`src/rtl/cpu_run_controller.sv`:
```
// cpu_run_controller: run / halt / single-step sequencer for the CPU core.
// Produces a one-cycle cpu_en qualifier in the single clk domain, with a
// programmable rate divider in RUN and a wrapping executed-instruction count.
// Optional breakpoint halt is built when CPU_RUN_BREAKPOINT_EN is defined;
// otherwise bp_adrs/bp_valid are ignored and bp_hit is tied low.
module cpu_run_controller #(
  parameter int DIV_W = 24,
  parameter int CNT_W = 32
) (
  input  logic             clk,
  input  logic             reset_n,
  input  logic             run_req,
  input  logic             step_req,
  input  logic             halt_req,
  input  logic [DIV_W-1:0] div_sel,
  input  logic [31:0]      pc,
  input  logic [31:0]      bp_adrs,
  input  logic             bp_valid,
  output logic             cpu_en,
  output logic [1:0]       state,
  output logic [CNT_W-1:0] inst_cnt,
  output logic             bp_hit
);

  typedef enum logic [1:0] {
    S_HALT = 2'd0,
    S_RUN  = 2'd1,
    S_STEP = 2'd2
  } state_e;

  state_e           cur, nxt;
  logic [DIV_W-1:0] cnt;
  logic             step_prev;
  logic             first_tick;
  logic             step_rise;
  logic             tick;
  logic             bp_block;
  logic             enter_run;
  logic             enter_step;

  assign step_rise  = step_req & ~step_prev;
  // >= rather than == so a mid-run drop of div_sel ticks at once instead of wrapping
  assign tick       = (cur == S_RUN) && (cnt >= div_sel);
  assign enter_run  = (cur == S_HALT) && (nxt == S_RUN);
  assign enter_step = (cur == S_HALT) && (nxt == S_STEP);

`ifdef CPU_RUN_BREAKPOINT_EN
  logic bp_hit_q;

  // first_tick lets the instruction sitting on the breakpoint run after a resume
  assign bp_block = tick & bp_valid & (pc == bp_adrs) & ~first_tick;
  assign bp_hit   = bp_hit_q;

  // Sticky breakpoint flag, cleared whenever HALT is left
  always_ff @(posedge clk or negedge reset_n) begin
    if (!reset_n)                  bp_hit_q <= 1'b0;
    else if (enter_run | enter_step) bp_hit_q <= 1'b0;
    else if (bp_block)             bp_hit_q <= 1'b1;
  end
`else
  logic bp_unused;

  assign bp_unused = ^{bp_valid, pc, bp_adrs, first_tick};
  assign bp_block  = 1'b0;
  assign bp_hit    = 1'b0;
`endif

  // State register
  always_ff @(posedge clk or negedge reset_n) begin
    if (!reset_n) cur <= S_HALT;
    else          cur <= nxt;
  end

  // Next state: halt beats run beats step; STEP always lasts one cycle
  always_comb begin
    nxt = cur;
    case (cur)
      S_HALT: begin
        if (halt_req)       nxt = S_HALT;
        else if (run_req)   nxt = S_RUN;
        else if (step_rise) nxt = S_STEP;
      end
      S_RUN:  if (halt_req | ~run_req | bp_block) nxt = S_HALT;
      S_STEP: nxt = S_HALT;
      default: nxt = S_HALT;
    endcase
  end

  // Outputs decoded from current state and prescale count
  always_comb begin
    cpu_en = 1'b0;
    state  = cur;
    if (cur == S_STEP)          cpu_en = 1'b1;
    else if (tick & ~bp_block)  cpu_en = 1'b1;
  end

  // Prescaler, first-tick flag, step edge history and instruction counter
  always_ff @(posedge clk or negedge reset_n) begin
    if (!reset_n) begin
      cnt        <= '0;
      first_tick <= 1'b0;
      step_prev  <= 1'b0;
      inst_cnt   <= '0;
    end else begin
      step_prev <= step_req;
      if (cpu_en) inst_cnt <= inst_cnt + CNT_W'(1);
      if (enter_run) begin
        cnt        <= '0;
        first_tick <= 1'b1;
      end else if (cur == S_RUN) begin
        if (tick) begin
          cnt        <= '0;
          first_tick <= 1'b0;
        end else begin
          cnt <= cnt + DIV_W'(1);
        end
      end else begin
        cnt <= '0;
      end
    end
  end

endmodule

```
`config.mk`:
```
export PLATFORM = ihp-sg13g2
export DESIGN_NAME = cpu_run_controller
export DESIGN_NICKNAME = d
export VERILOG_FILES = /design/src/rtl/cpu_run_controller.sv
export SDC_FILE = /design/constraint.sdc
export NUM_CORES = 1
export LEC_CHECK = 0
export BUFFER_PORTS_ARGS = -buffer_cell sg13g2_buf_2
export CORE_AREA = 18 18 122 125
export DETAILED_ROUTE_END_ITERATION = 10
export DIE_AREA = 0 0 140 143
export PLACE_DENSITY = 0.85
export SETUP_SLACK_MARGIN = 0.1
export SLEW_MARGIN = 40
export SYNTH_ARGS = -nofsm -noshare
export SYNTH_HDL_FRONTEND = slang
export SYNTH_SLANG_ARGS = --single-unit
```
`constraint.sdc`:
```
create_clock -name clk -period 3.4 [get_ports clk]
set_input_delay 0.34 -clock clk [delete_from_list [all_inputs] [get_ports clk]]
set_output_delay 0.34 -clock clk [all_outputs]
set_load 0.05 [all_outputs]
```
-- Word-level counts from Yosys, hierarchy flattened
Index checks and enable logic that the tools add are counted.
- flip-flop bits (word level): 59
- output and inout port bits: 36
- input port bits: 94
- logic and storage cells: 27
- equality and inequality tests: 3
- order comparisons: 1
- reduce and logical (&&, ||, !) cells: 3
- $add $sub $neg: 2
- muxes and demuxes: 10
- bitwise operators: 4
- operators by type and width (kind ; count):
    $mux W24 ; 3
    $add A32 B1 Y32 const B ; 1
    $add A24 B1 Y24 const B ; 1
    $ge A24 B24 Y1 ; 1
    $mux W2 ; 4
    $eq A2 B1 Y1 const B ; 2
    $pmux W2 S2 ; 1
    $eq A2 B2 Y1 const B ; 1
    $logic_and A1 B1 Y1 ; 2
    $logic_not A2 Y1 ; 1
    $mux W1 ; 2
    $not A1 Y1 ; 2
    $and A1 B1 Y1 ; 1
    $or A1 B1 Y1 ; 1

-- Logic depth before layout (Yosys ltp)
Gate-level depths: netlist (run 1).
- depth in word-level cells: 9
- mapped depth: 11
- mapped depth without buffers: 9

-- Least setup slack after synthesis (run 1)
Ideal clock, no wire load.
- kind: in2out
- start point: in div_sel[7]
- end point: out cpu_en
- arrival: 1.495 ns
- path slack: 1.565 ns
- buffers on the path: 1
- stages: 9
- required time: 3.060 ns
- cells stage by stage: nand2b_1 nand2_1 nor4_1 a221oi_1 a221oi_1 o21ai_1 a21oi_1 buf_1 inv_1
- cells in the longest elaborated chain, start to end: 4
- RTL lines (item ; line ; source):
    start: declaration ; 15 ; input logic [DIV_W-1:0] div_sel,
    $ge A24 B24 Y1 ; 43 ; assign tick = (cur == S_RUN) && (cnt >= div_sel);
    $logic_and A1 B1 Y1 ; 43 ;
    $mux W1 ; 94 ; else if (tick & ~bp_block) cpu_en = 1'b1;
    $mux W1 ; 93 ; if (cur == S_STEP) cpu_en = 1'b1;
    end: declaration ; 19 ; output logic cpu_en,
Every way passes these cells.

-- Worst setup path after layout (run 1)
- start point: reg cnt[7]
- end point: out cpu_en
- cells in the longest elaborated chain, start to end: 4
- RTL lines (item ; line ; source):
    start: declaration ; 32 ; logic [DIV_W-1:0] cnt;
    start signal: assignment ; 115 ; cnt <= cnt + DIV_W'(1);
    $ge A24 B24 Y1 ; 43 ;
    $logic_and A1 B1 Y1 ; 43 ;
    $mux W1 ; 94 ;
    $mux W1 ; 93 ;
Every way passes these cells.

==> results of run 1 <==
## registers in the layout, indices dropped and copies added (netlist names)
register,count
inst_cnt,32
step_prev,1
state,2
cnt,24
## area by class of cell
type | instances | area [µm²] | area share
inverter | 27 | 147 | 0.0219
clock buffer | 17 | 392 | 0.0585
multi-input combinational | 238 | 2540 | 0.378
clock inverter | 5 | 27.2 | 0.00406
tie | 1 | 7.26 | 0.00108
sequential | 59 | 2890 | 0.431
timing repair buffer | 81 | 702 | 0.105
## path summary, 6_finish.rpt
kind	start	end	slack (ps)
worst max-delay path	cnt[7]	cpu_en	1040
worst min-delay path	step_req	step_prev	110
worst max register to register	cnt[7]	inst_cnt[19]	1270
worst min register to register	state[0]	state[1]	290
max in group asynchronous	reset_n	cnt[1]	2290
min in group asynchronous	reset_n	inst_cnt[22]	240
## per-layer routing
layer / wire (µm) / vias to the layer above / share of wire / GRT usage
Metal4: 281 / 4 / 0.030 / 0
Metal3: 4080 / 48 / 0.43 / 0.105
Metal1: - / 1344 / - / -
Metal5: 20 / - / 0.0021 / 0
Metal2: 5100 / 1034 / 0.54 / 0.179
## cell families (layout without fill, tap and decap cells)
group	Yosys count	in the layout	synth area share
and+or+nand+nor	162	162	0.268
AOI/OAI and AO/OA	20	20	0.0376
xor gates and xnor gates	56	56	0.144
buffers and inverters	35	130	0.0382
DFF	59	59	0.512
other	1	1	0.00128
## report_power, final
group          internal [mW]  total [mW]  switching, mW
clock                  0.358       0.551          0.193
sequential             0.950       0.964         0.0142
combinational         0.0340      0.0966         0.0625
total                   1.34        1.61          0.270
## critical path, stage by stage (launching register included)
cell and delay [ps]:
dfrbpq_1 210, nand2b_1 90, nand2_1 80, nor4_1 170, a221oi_1 120, a221oi_1 220, o21ai_1 130, a21oi_1 260
buf_1 230, inv_1 60, buf_2 140
## stage by stage
stage / setup WS (ps) / hold WS (ps) / total power, mW / cells
final: 1040 / 108 / 1.61 / 428
after global routing: 750 / 71.6 / 1.67 / 428
after CTS: 998 / 92.1 / 1.63 / 428
after global placement: 1140 / 277 / 1.07 / 406
after floorplan: 1570 / 275 / 1.02 / 333
after detailed placement: 1070 / 282 / 1.07 / 406
## placed cells by master (no fill, tap or decap), types with 2 or more instances in the layout
cell type  instances
buf_2             63
dfrbpq_1          59
nor2_1            36
xnor2_1           36
inv_1             32
nand2b_1          25
xor2_1            20
buf_1             18
buf_8             16
nand2_1           15
nor2b_1           14
nor4_1            13
nor3_1            13
nand3_1           12
o21ai_1            9
nand4_1            9
a221oi_1           5
nand3b_1           5
and2_1             5
a21oi_1            4
and4_1             4
or2_1              2
a22oi_1            2
nor4_2             2
and4_2             2
and3_1             2
==> flow_metrics.env, run 1 <==
export IMPL_status="finished with violations"
export IMPL_violations="max-fanout violations"
export IMPL_fillers=561
export IMPL_rows=28
export IMPL_synth_area_um2=5650
export IMPL_cts_sinks=59
export IMPL_drv_fanout=1
export IMPL_taps=0
export IMPL_tns_ps=0
export IMPL_ys_warn_count=1
export IMPL_p_leak_nw=305
export IMPL_grt_max_degree=17
export IMPL_period_needed_ps=2360
export IMPL_start_util=0.515
export IMPL_ys_top_cells_by_count="59 x dfrbpq_1, 36 x nor2_1, 36 x xnor2_1, 27 x inv_1, 25 x nand2b_1"
export IMPL_post_cts_resized=0
export IMPL_vias=2430
export IMPL_die_w_um=140
export IMPL_fp_dieArea_um2=20000
export IMPL_ys_top_cells_by_area="dfrbpq_1 51%, xnor2_1 9.2%, xor2_1 5.1%"
export IMPL_num_antenna_cells=0
export IMPL_nNetsFinal=519
export IMPL_first_pass_iters=4
export IMPL_port_buffers=63
export IMPL_grt_usage=0.0685
export IMPL_gp_congestion=0.516
export IMPL_syn_area_per_cell_um2=17.0
export IMPL_synth_top_area_frac=0.512
export IMPL_grt_ovfl_total=0
export IMPL_wl_per_cell_um=22.1
export IMPL_postCtsSetupBuffers=0
export IMPL_vdd_drop_max_uv=1870
export IMPL_dpl_cell_area_um2=6280
export IMPL_coreArea_um2=11000
export IMPL_drive_gt1_frac=0.203
export IMPL_boundaryPins=130
export IMPL_clkTransAtPathRegs_ps=30
export IMPL_h_tree_depth=4
export IMPL_synth_top_cell_by_area="dfrbpq_1"
export IMPL_pwr_density_cell_nw_per_um2=240
export IMPL_cp_arrival_ps=2020
export IMPL_finalSetupViolations=0
export IMPL_yosysMostFrequentCell="dfrbpq_1"
export IMPL_seq_area_frac_synth=0.512
export IMPL_synthToLayoutAreaGrowth_pct=18.6
export IMPL_fin_area_um2=6700
export IMPL_setup_worst_path_class="reg -> out"
export IMPL_clock_skew_ps=3.77
export IMPL_crit_required_ps=3060
export IMPL_ant_nets=0
export IMPL_remaining_drc_errors=0
export IMPL_chipHeight_um=143
export IMPL_wl_um=9480
export IMPL_worst_pin_slew_ps=285
export IMPL_antenna_found_initial=0
export IMPL_clockBufferDepth=2
export IMPL_cts_tree="built"
export IMPL_path_max_fanout=8
export IMPL_fin_util=0.611
export IMPL_report_final_slew_viol_count=0
export IMPL_grt_pass1_wl_um=15100
export IMPL_synth_cell_types=30
export IMPL_rsz0062_at_grt="no"
export IMPL_vias_per_cell=5.68
export IMPL_clock_latency_ps=330
export IMPL_fmax_ghz=0.423
export IMPL_rr_worst_depth=11
export IMPL_timing_final_hold_violations=0
export IMPL_period_share=0.695
export IMPL_synth_ff_type="dfrbpq_1"
export IMPL_cts_buffers_inserted=17
export IMPL_drt_iter0_markers=214
export IMPL_grt_pass1_vias=2507
export IMPL_min_path_cells=1
export IMPL_slew_headroom=0.886
export IMPL_maxCapViolCount=0
export IMPL_end_kind="output pin"
export IMPL_cts_root_buffer="buf_4"
export IMPL_synth_cells=333
export IMPL_worstHoldPathType="in -> reg"
export IMPL_cp_start_kind="register"
export IMPL_synth_seq_cells=59
export IMPL_syn_nets=427
export IMPL_hpwl_um=7480
export IMPL_hold_buffers=0
No activity file was read; power rests on OpenSTA's default activity.
==> run 2, diff against run 1 <==
- CORE_AREA: 18 18 122 125 -> 18 18 125 128
- DIE_AREA: 0 0 140 143 -> 0 0 143 146
- PLACE_DENSITY: 0.85 -> 0.81
- clock period: 3.4 -> 2.4 ns (I/O delays scaled with it)
==> run 2 against run 1 <==
Net effect:
- sequential share of layout area is 0.19 points lower
- critical path depth stayed put
- critical path type unchanged
- final area is 0.43% higher
- global-route usage is 0.39 points lower
- worst setup slack worse by 700 ps
- clock skew is 1.3 ps lower
- die area is 4.3% higher
- the flow still finishes with violations (max-fanout violations)
- core utilization is 1.4 points lower
- clock-buffer cell count stayed put
==> flow_metrics.env, run 2 (synthesis results as in run 1) <==
export IMPL_crit_required_ps=2160
export IMPL_cts_buffers_inserted=17
export IMPL_cp_start_kind="register"
export IMPL_grt_usage=0.0646
export IMPL_rsz0062_at_grt="no"
export IMPL_maxCapViolCount=0
export IMPL_die_w_um=143
export IMPL_dp_cells=406
export IMPL_nNetsFinal=520
export IMPL_antenna_found_initial=0
export IMPL_layout_commonest_cell="buf_2"
export IMPL_wl_per_cell_um=22.0
export IMPL_metal3_usage=0.101
export IMPL_clock_latency_ps=330
export IMPL_critical_path_startpoint="cnt[7]"
export IMPL_cts_tree="built"
export IMPL_clockBufferDepth=2
export IMPL_cp_arrival_ps=1820
export IMPL_fin_cells=429
export IMPL_first_pass_iters=4
export IMPL_final_cell_mix="63 x buf_2, 59 x dfrbpq_1, 36 x nor2_1, 36 x xnor2_1, 32 x inv_1"
export IMPL_power_mw=2.28
export IMPL_h_tree_depth=4
export IMPL_postCtsSetupBuffers=0
export IMPL_period_share=0.859
export IMPL_grt_pass1_wl_um=15100
export IMPL_largest_reg_flops=32
export IMPL_vias_per_cell=5.67
export IMPL_port_buffers=63
export IMPL_setup_worst_path_class="reg -> out"
export IMPL_p_leak_nw=324
export IMPL_fp_dieArea_um2=20900
export IMPL_ant_nets=0
export IMPL_reg2reg_from="inst_cnt[0]"
export IMPL_fillers=586
export IMPL_min_path_cells=2
export IMPL_hpwl_um=7540
export IMPL_finalSetupViolations=0
export IMPL_synthToLayoutAreaGrowth_pct=19.1
export IMPL_wl_um=9440
export IMPL_grt_use_metal4=0
export IMPL_grt_max_degree=17
export IMPL_timing_final_hold_violations=0
export IMPL_violations="max-fanout violations"
export IMPL_rr_worst_depth=10
export IMPL_worst_pin_slew_ps=260
export IMPL_worstHoldPathType="in -> reg"
export IMPL_num_antenna_cells=0
export IMPL_drv_fanout=1
export IMPL_path_max_fanout=8
export IMPL_coreArea_um2=11300
export IMPL_drt_iter0_markers=142
export IMPL_clkTransAtPathRegs_ps=30
export IMPL_period_needed_ps=2060
export IMPL_grt_pass1_vias=2508
export IMPL_grt_ovfl_total=0
export IMPL_remaining_drc_errors=0
export IMPL_end_kind="output pin"
export IMPL_chipHeight_um=146
export IMPL_taps=0
export IMPL_slew_headroom=0.896
export IMPL_tns_ps=0
export IMPL_status="finished with violations"
export IMPL_boundaryPins=130
export IMPL_cts_root_buffer="buf_4"
export IMPL_metal2_usage=0.164
export IMPL_vias=2431
export IMPL_rows=28
export IMPL_max_flop_register="inst_cnt"
export IMPL_gp_congestion=0.526
export IMPL_drive_gt1_frac=0.207
export IMPL_busiest_layer="Metal2"
export IMPL_vdd_drop_max_uv=2460
export IMPL_cts_sinks=59
export IMPL_report_final_slew_viol_count=0
export IMPL_pwr_density_cell_nw_per_um2=339
export IMPL_start_util=0.501
export IMPL_hp_start="run_req"
export IMPL_clock_skew_ps=2.43
export IMPL_fmax_ghz=0.485
[run 2: path summary, 6_finish.rpt]
check                               end  slack [ps]
min in group asynchronous  inst_cnt[20]         150
min                            state[1]          40
max reg2reg                inst_cnt[31]         380
min reg2reg                 inst_cnt[4]         290
max in group asynchronous   inst_cnt[8]        1720
max                              cpu_en         340
[run 2: layer usage]
layer	vias up	wire length, µm
Metal1	1346	-
Metal2	1055	5230
Metal3	30	4090
Metal4	0	130
Metal5	-	0
[run 2: worst max-delay path, stage by stage (launching register included)]
cell	delay, ps
dfrbpq_1	220
nand2b_1	90
nand2_1	100
nor4_1	180
a221oi_1	120
a221oi_1	230
o21ai_1	160
a21oi_2	100
buf_4	130
inv_1	30
buf_2	130
[run 2: stage by stage]
step                      area (µm²)  worst slack, ps  utilization  hold slack, ps
after floorplan                 5650              598            -             272
after detailed placement        6280              322        0.557             283
after CTS                       6720              201        0.596            27.1
after global routing            6730              104        0.597            22.6
final                           6730              339        0.597            37.5
after global placement          6280              449        0.557             276
[run 2: final cells by class]
class                           instances  area (µm²)  area share
Sequential cell                        59        2890       0.429
Multi-Input combinational cell        238        2540       0.378
Timing Repair Buffer                   82         726       0.108
Clock buffer                           17         392      0.0582
Inverter                               27         147      0.0218
Clock inverter                          5        27.2     0.00404
Tie cell                                1        7.26     0.00108
[run 2: report_power, final]
part / switching, mW / internal (mW)
sequential: 0.0198 / 1.35
combinational: 0.0881 / 0.0491
clock: 0.272 / 0.507
[run 2: what timing repair did]
action | CTS | global route
endpoints found under the hold margin | 1 | 0
setup endpoints to repair | 0 | 1
resized for setup | 0 | 3
hold buffers | 1 | 0
==> run 3, diff against run 2 <==
- PLACE_DENSITY: 0.81 -> default
- PLACE_DENSITY_LB_ADDON: default -> 0.15
==> run 3 against run 2 <==
Net effect:
- the flow still finishes with violations (max-fanout violations)
- global-route usage increased by 0.31 points
- first-iteration DRC count is 1.4% higher
- clock-buffer cell count stayed put
- flip-flop and latch count stayed put
- final area rose by 0.62%
- via count rose by 1.6%
- non-clock buffer count increased by 4
- cell count grew 0.93%
- routed wire length is 2.7% higher
- clock skew barely moved
- register-to-register slack lost 40 ps
- combinational power barely moved
- largest power group unchanged
==> flow_metrics.env, run 3 (synthesis results as in run 1) <==
export IMPL_grt_max_degree=17
export IMPL_crit_required_ps=2600
export IMPL_cts_sinks=59
export IMPL_worst_pin_slew_ps=368
export IMPL_chipHeight_um=146
export IMPL_coreArea_um2=11300
export IMPL_clock_skew_ps=2.65
export IMPL_slew_headroom=0.853
export IMPL_rsz0062_at_grt="no"
export IMPL_wl_metal2_um=5510
export IMPL_path_max_fanout=8
export IMPL_fmax_ghz=0.486
export IMPL_antenna_found_initial=0
export IMPL_period_needed_ps=2060
export IMPL_timing_final_hold_violations=0
export IMPL_wl_per_cell_um=22.4
export IMPL_period_share=0.857
export IMPL_boundaryPins=130
export IMPL_grt_ovfl_total=0
export IMPL_fp_dieArea_um2=20900
export IMPL_dr_wl_metal4_um=163
export IMPL_port_buffers=63
export IMPL_synthToLayoutAreaGrowth_pct=19.9
export IMPL_cts_tree="built"
export IMPL_final_cell_mix="66 x buf_2, 59 x dfrbpq_1, 36 x nor2_1, 36 x xnor2_1, 32 x inv_1"
export IMPL_fin_cells=433
export IMPL_status="finished with violations"
export IMPL_layout_commonest_cell="buf_2"
export IMPL_nNetsFinal=524
export IMPL_fillers=633
export IMPL_grt_usage=0.0678
export IMPL_dr_wl_metal3_um=4020
export IMPL_multi_input_area_um2=2540
export IMPL_gp_congestion=0.518
export IMPL_clock_latency_ps=330
export IMPL_grt_pass1_vias=2583
export IMPL_num_antenna_cells=0
export IMPL_maxCapViolCount=0
export IMPL_cts_root_buffer="buf_4"
export IMPL_taps=0
export IMPL_p_leak_nw=311
export IMPL_drt_iter0_markers=144
export IMPL_power_mw=2.29
export IMPL_worstHoldPathType="in -> reg"
export IMPL_largest_reg_flops=32
export IMPL_violations="max-fanout violations"
export IMPL_cp_arrival_ps=2260
export IMPL_vdd_drop_max_uv=3450
export IMPL_die_w_um=143
export IMPL_remaining_drc_errors=0
export IMPL_cts_buffers_inserted=17
export IMPL_dp_cells=407
export IMPL_tns_ps=0
export IMPL_report_final_slew_viol_count=0
export IMPL_drive_gt1_frac=0.215
export IMPL_wl_um=9690
export IMPL_vias_per_cell=5.70
export IMPL_grt_pass1_wl_um=15800
export IMPL_cp_start_kind="register"
export IMPL_end_kind="register"
export IMPL_pre_cts_slack_ps=294
export IMPL_start_util=0.501
export IMPL_ant_nets=0
export IMPL_max_flop_register="inst_cnt"
export IMPL_h_tree_depth=4
export IMPL_finalSetupViolations=0
export IMPL_hpwl_um=7570
export IMPL_pwr_density_cell_nw_per_um2=338
export IMPL_first_pass_iters=4
export IMPL_drv_fanout=1
export IMPL_clkTransAtPathRegs_ps=30
export IMPL_setup_worst_path_class="reg -> reg"
export IMPL_vias=2469
export IMPL_rows=28
export IMPL_worst_slack_ps=344
export IMPL_clockBufferDepth=2
export IMPL_final_seq_area_um2=2890
-- run 3: cell count changes in the layout (fill, tap and decap cells not counted) --
cell	change
buf_2	+3
buf_4	+1
-- run 3: path summary, 6_finish.rpt --
path | cells past startpoint | startpoint | slack [ps] | end
max | 10 | inst_cnt[0] | 340 | inst_cnt[26]
min | 2 | run_req | 50 | state[1]
max reg2reg | 10 | inst_cnt[0] | 340 | inst_cnt[26]
min reg2reg | 1 | inst_cnt[31] | 270 | inst_cnt[31]
max in group asynchronous | 4 | reset_n | 1630 | cnt[12]
min in group asynchronous | 1 | reset_n | 150 | inst_cnt[23]
-- run 3: layout make-up --
cell class | count | area share
Multi-Input combinational cell | 238 | 0.375
Inverter | 27 | 0.0217
Tie cell | 1 | 0.00107
Sequential cell | 59 | 0.427
Clock buffer | 17 | 0.0579
Clock inverter | 5 | 0.00402
Timing Repair Buffer | 86 | 0.113
-- run 3: metrics by stage --
stage	area [µm²]	utilization	hold slack, ps
after floorplan	5650	-	272
after global placement	6310	0.559	267
after detailed placement	6310	0.559	270
after CTS	6740	0.598	37.3
after global routing	6770	0.601	23.4
final	6770	0.601	48.7
-- run 3: critical path: stages (launching register included) --
cell      delay [ps]
dfrbpq_1         240
nand3_1          120
nor2_1           100
and2_1           130
nand3_1          110
nor2_1           130
and3_1           200
nand4_1          350
buf_2            220
nor4_1           200
xor2_1           140
-- run 3: routing by layer --
metal,vias up,GRT usage,part of all wire
Metal1,1355,-,-
Metal2,1074,0.175,0.57
Metal3,40,0.103,0.41
Metal4,0,0,0.017
Metal5,-,0,0
-- run 3: timing repair --
action	CTS	global route
hold endpoints to repair	1	0
hold buffers	1	0
endpoints found under the setup margin	0	1
setup buffers	0	3
gates resized for setup	0	2
-- run 3: power breakdown --
group	internal [mW]	switching (mW)	total [mW]
clock network	0.507	0.277	0.785
logic	0.0500	0.0877	0.138
registers	1.35	0.0196	1.37
total	1.90	0.385	2.29
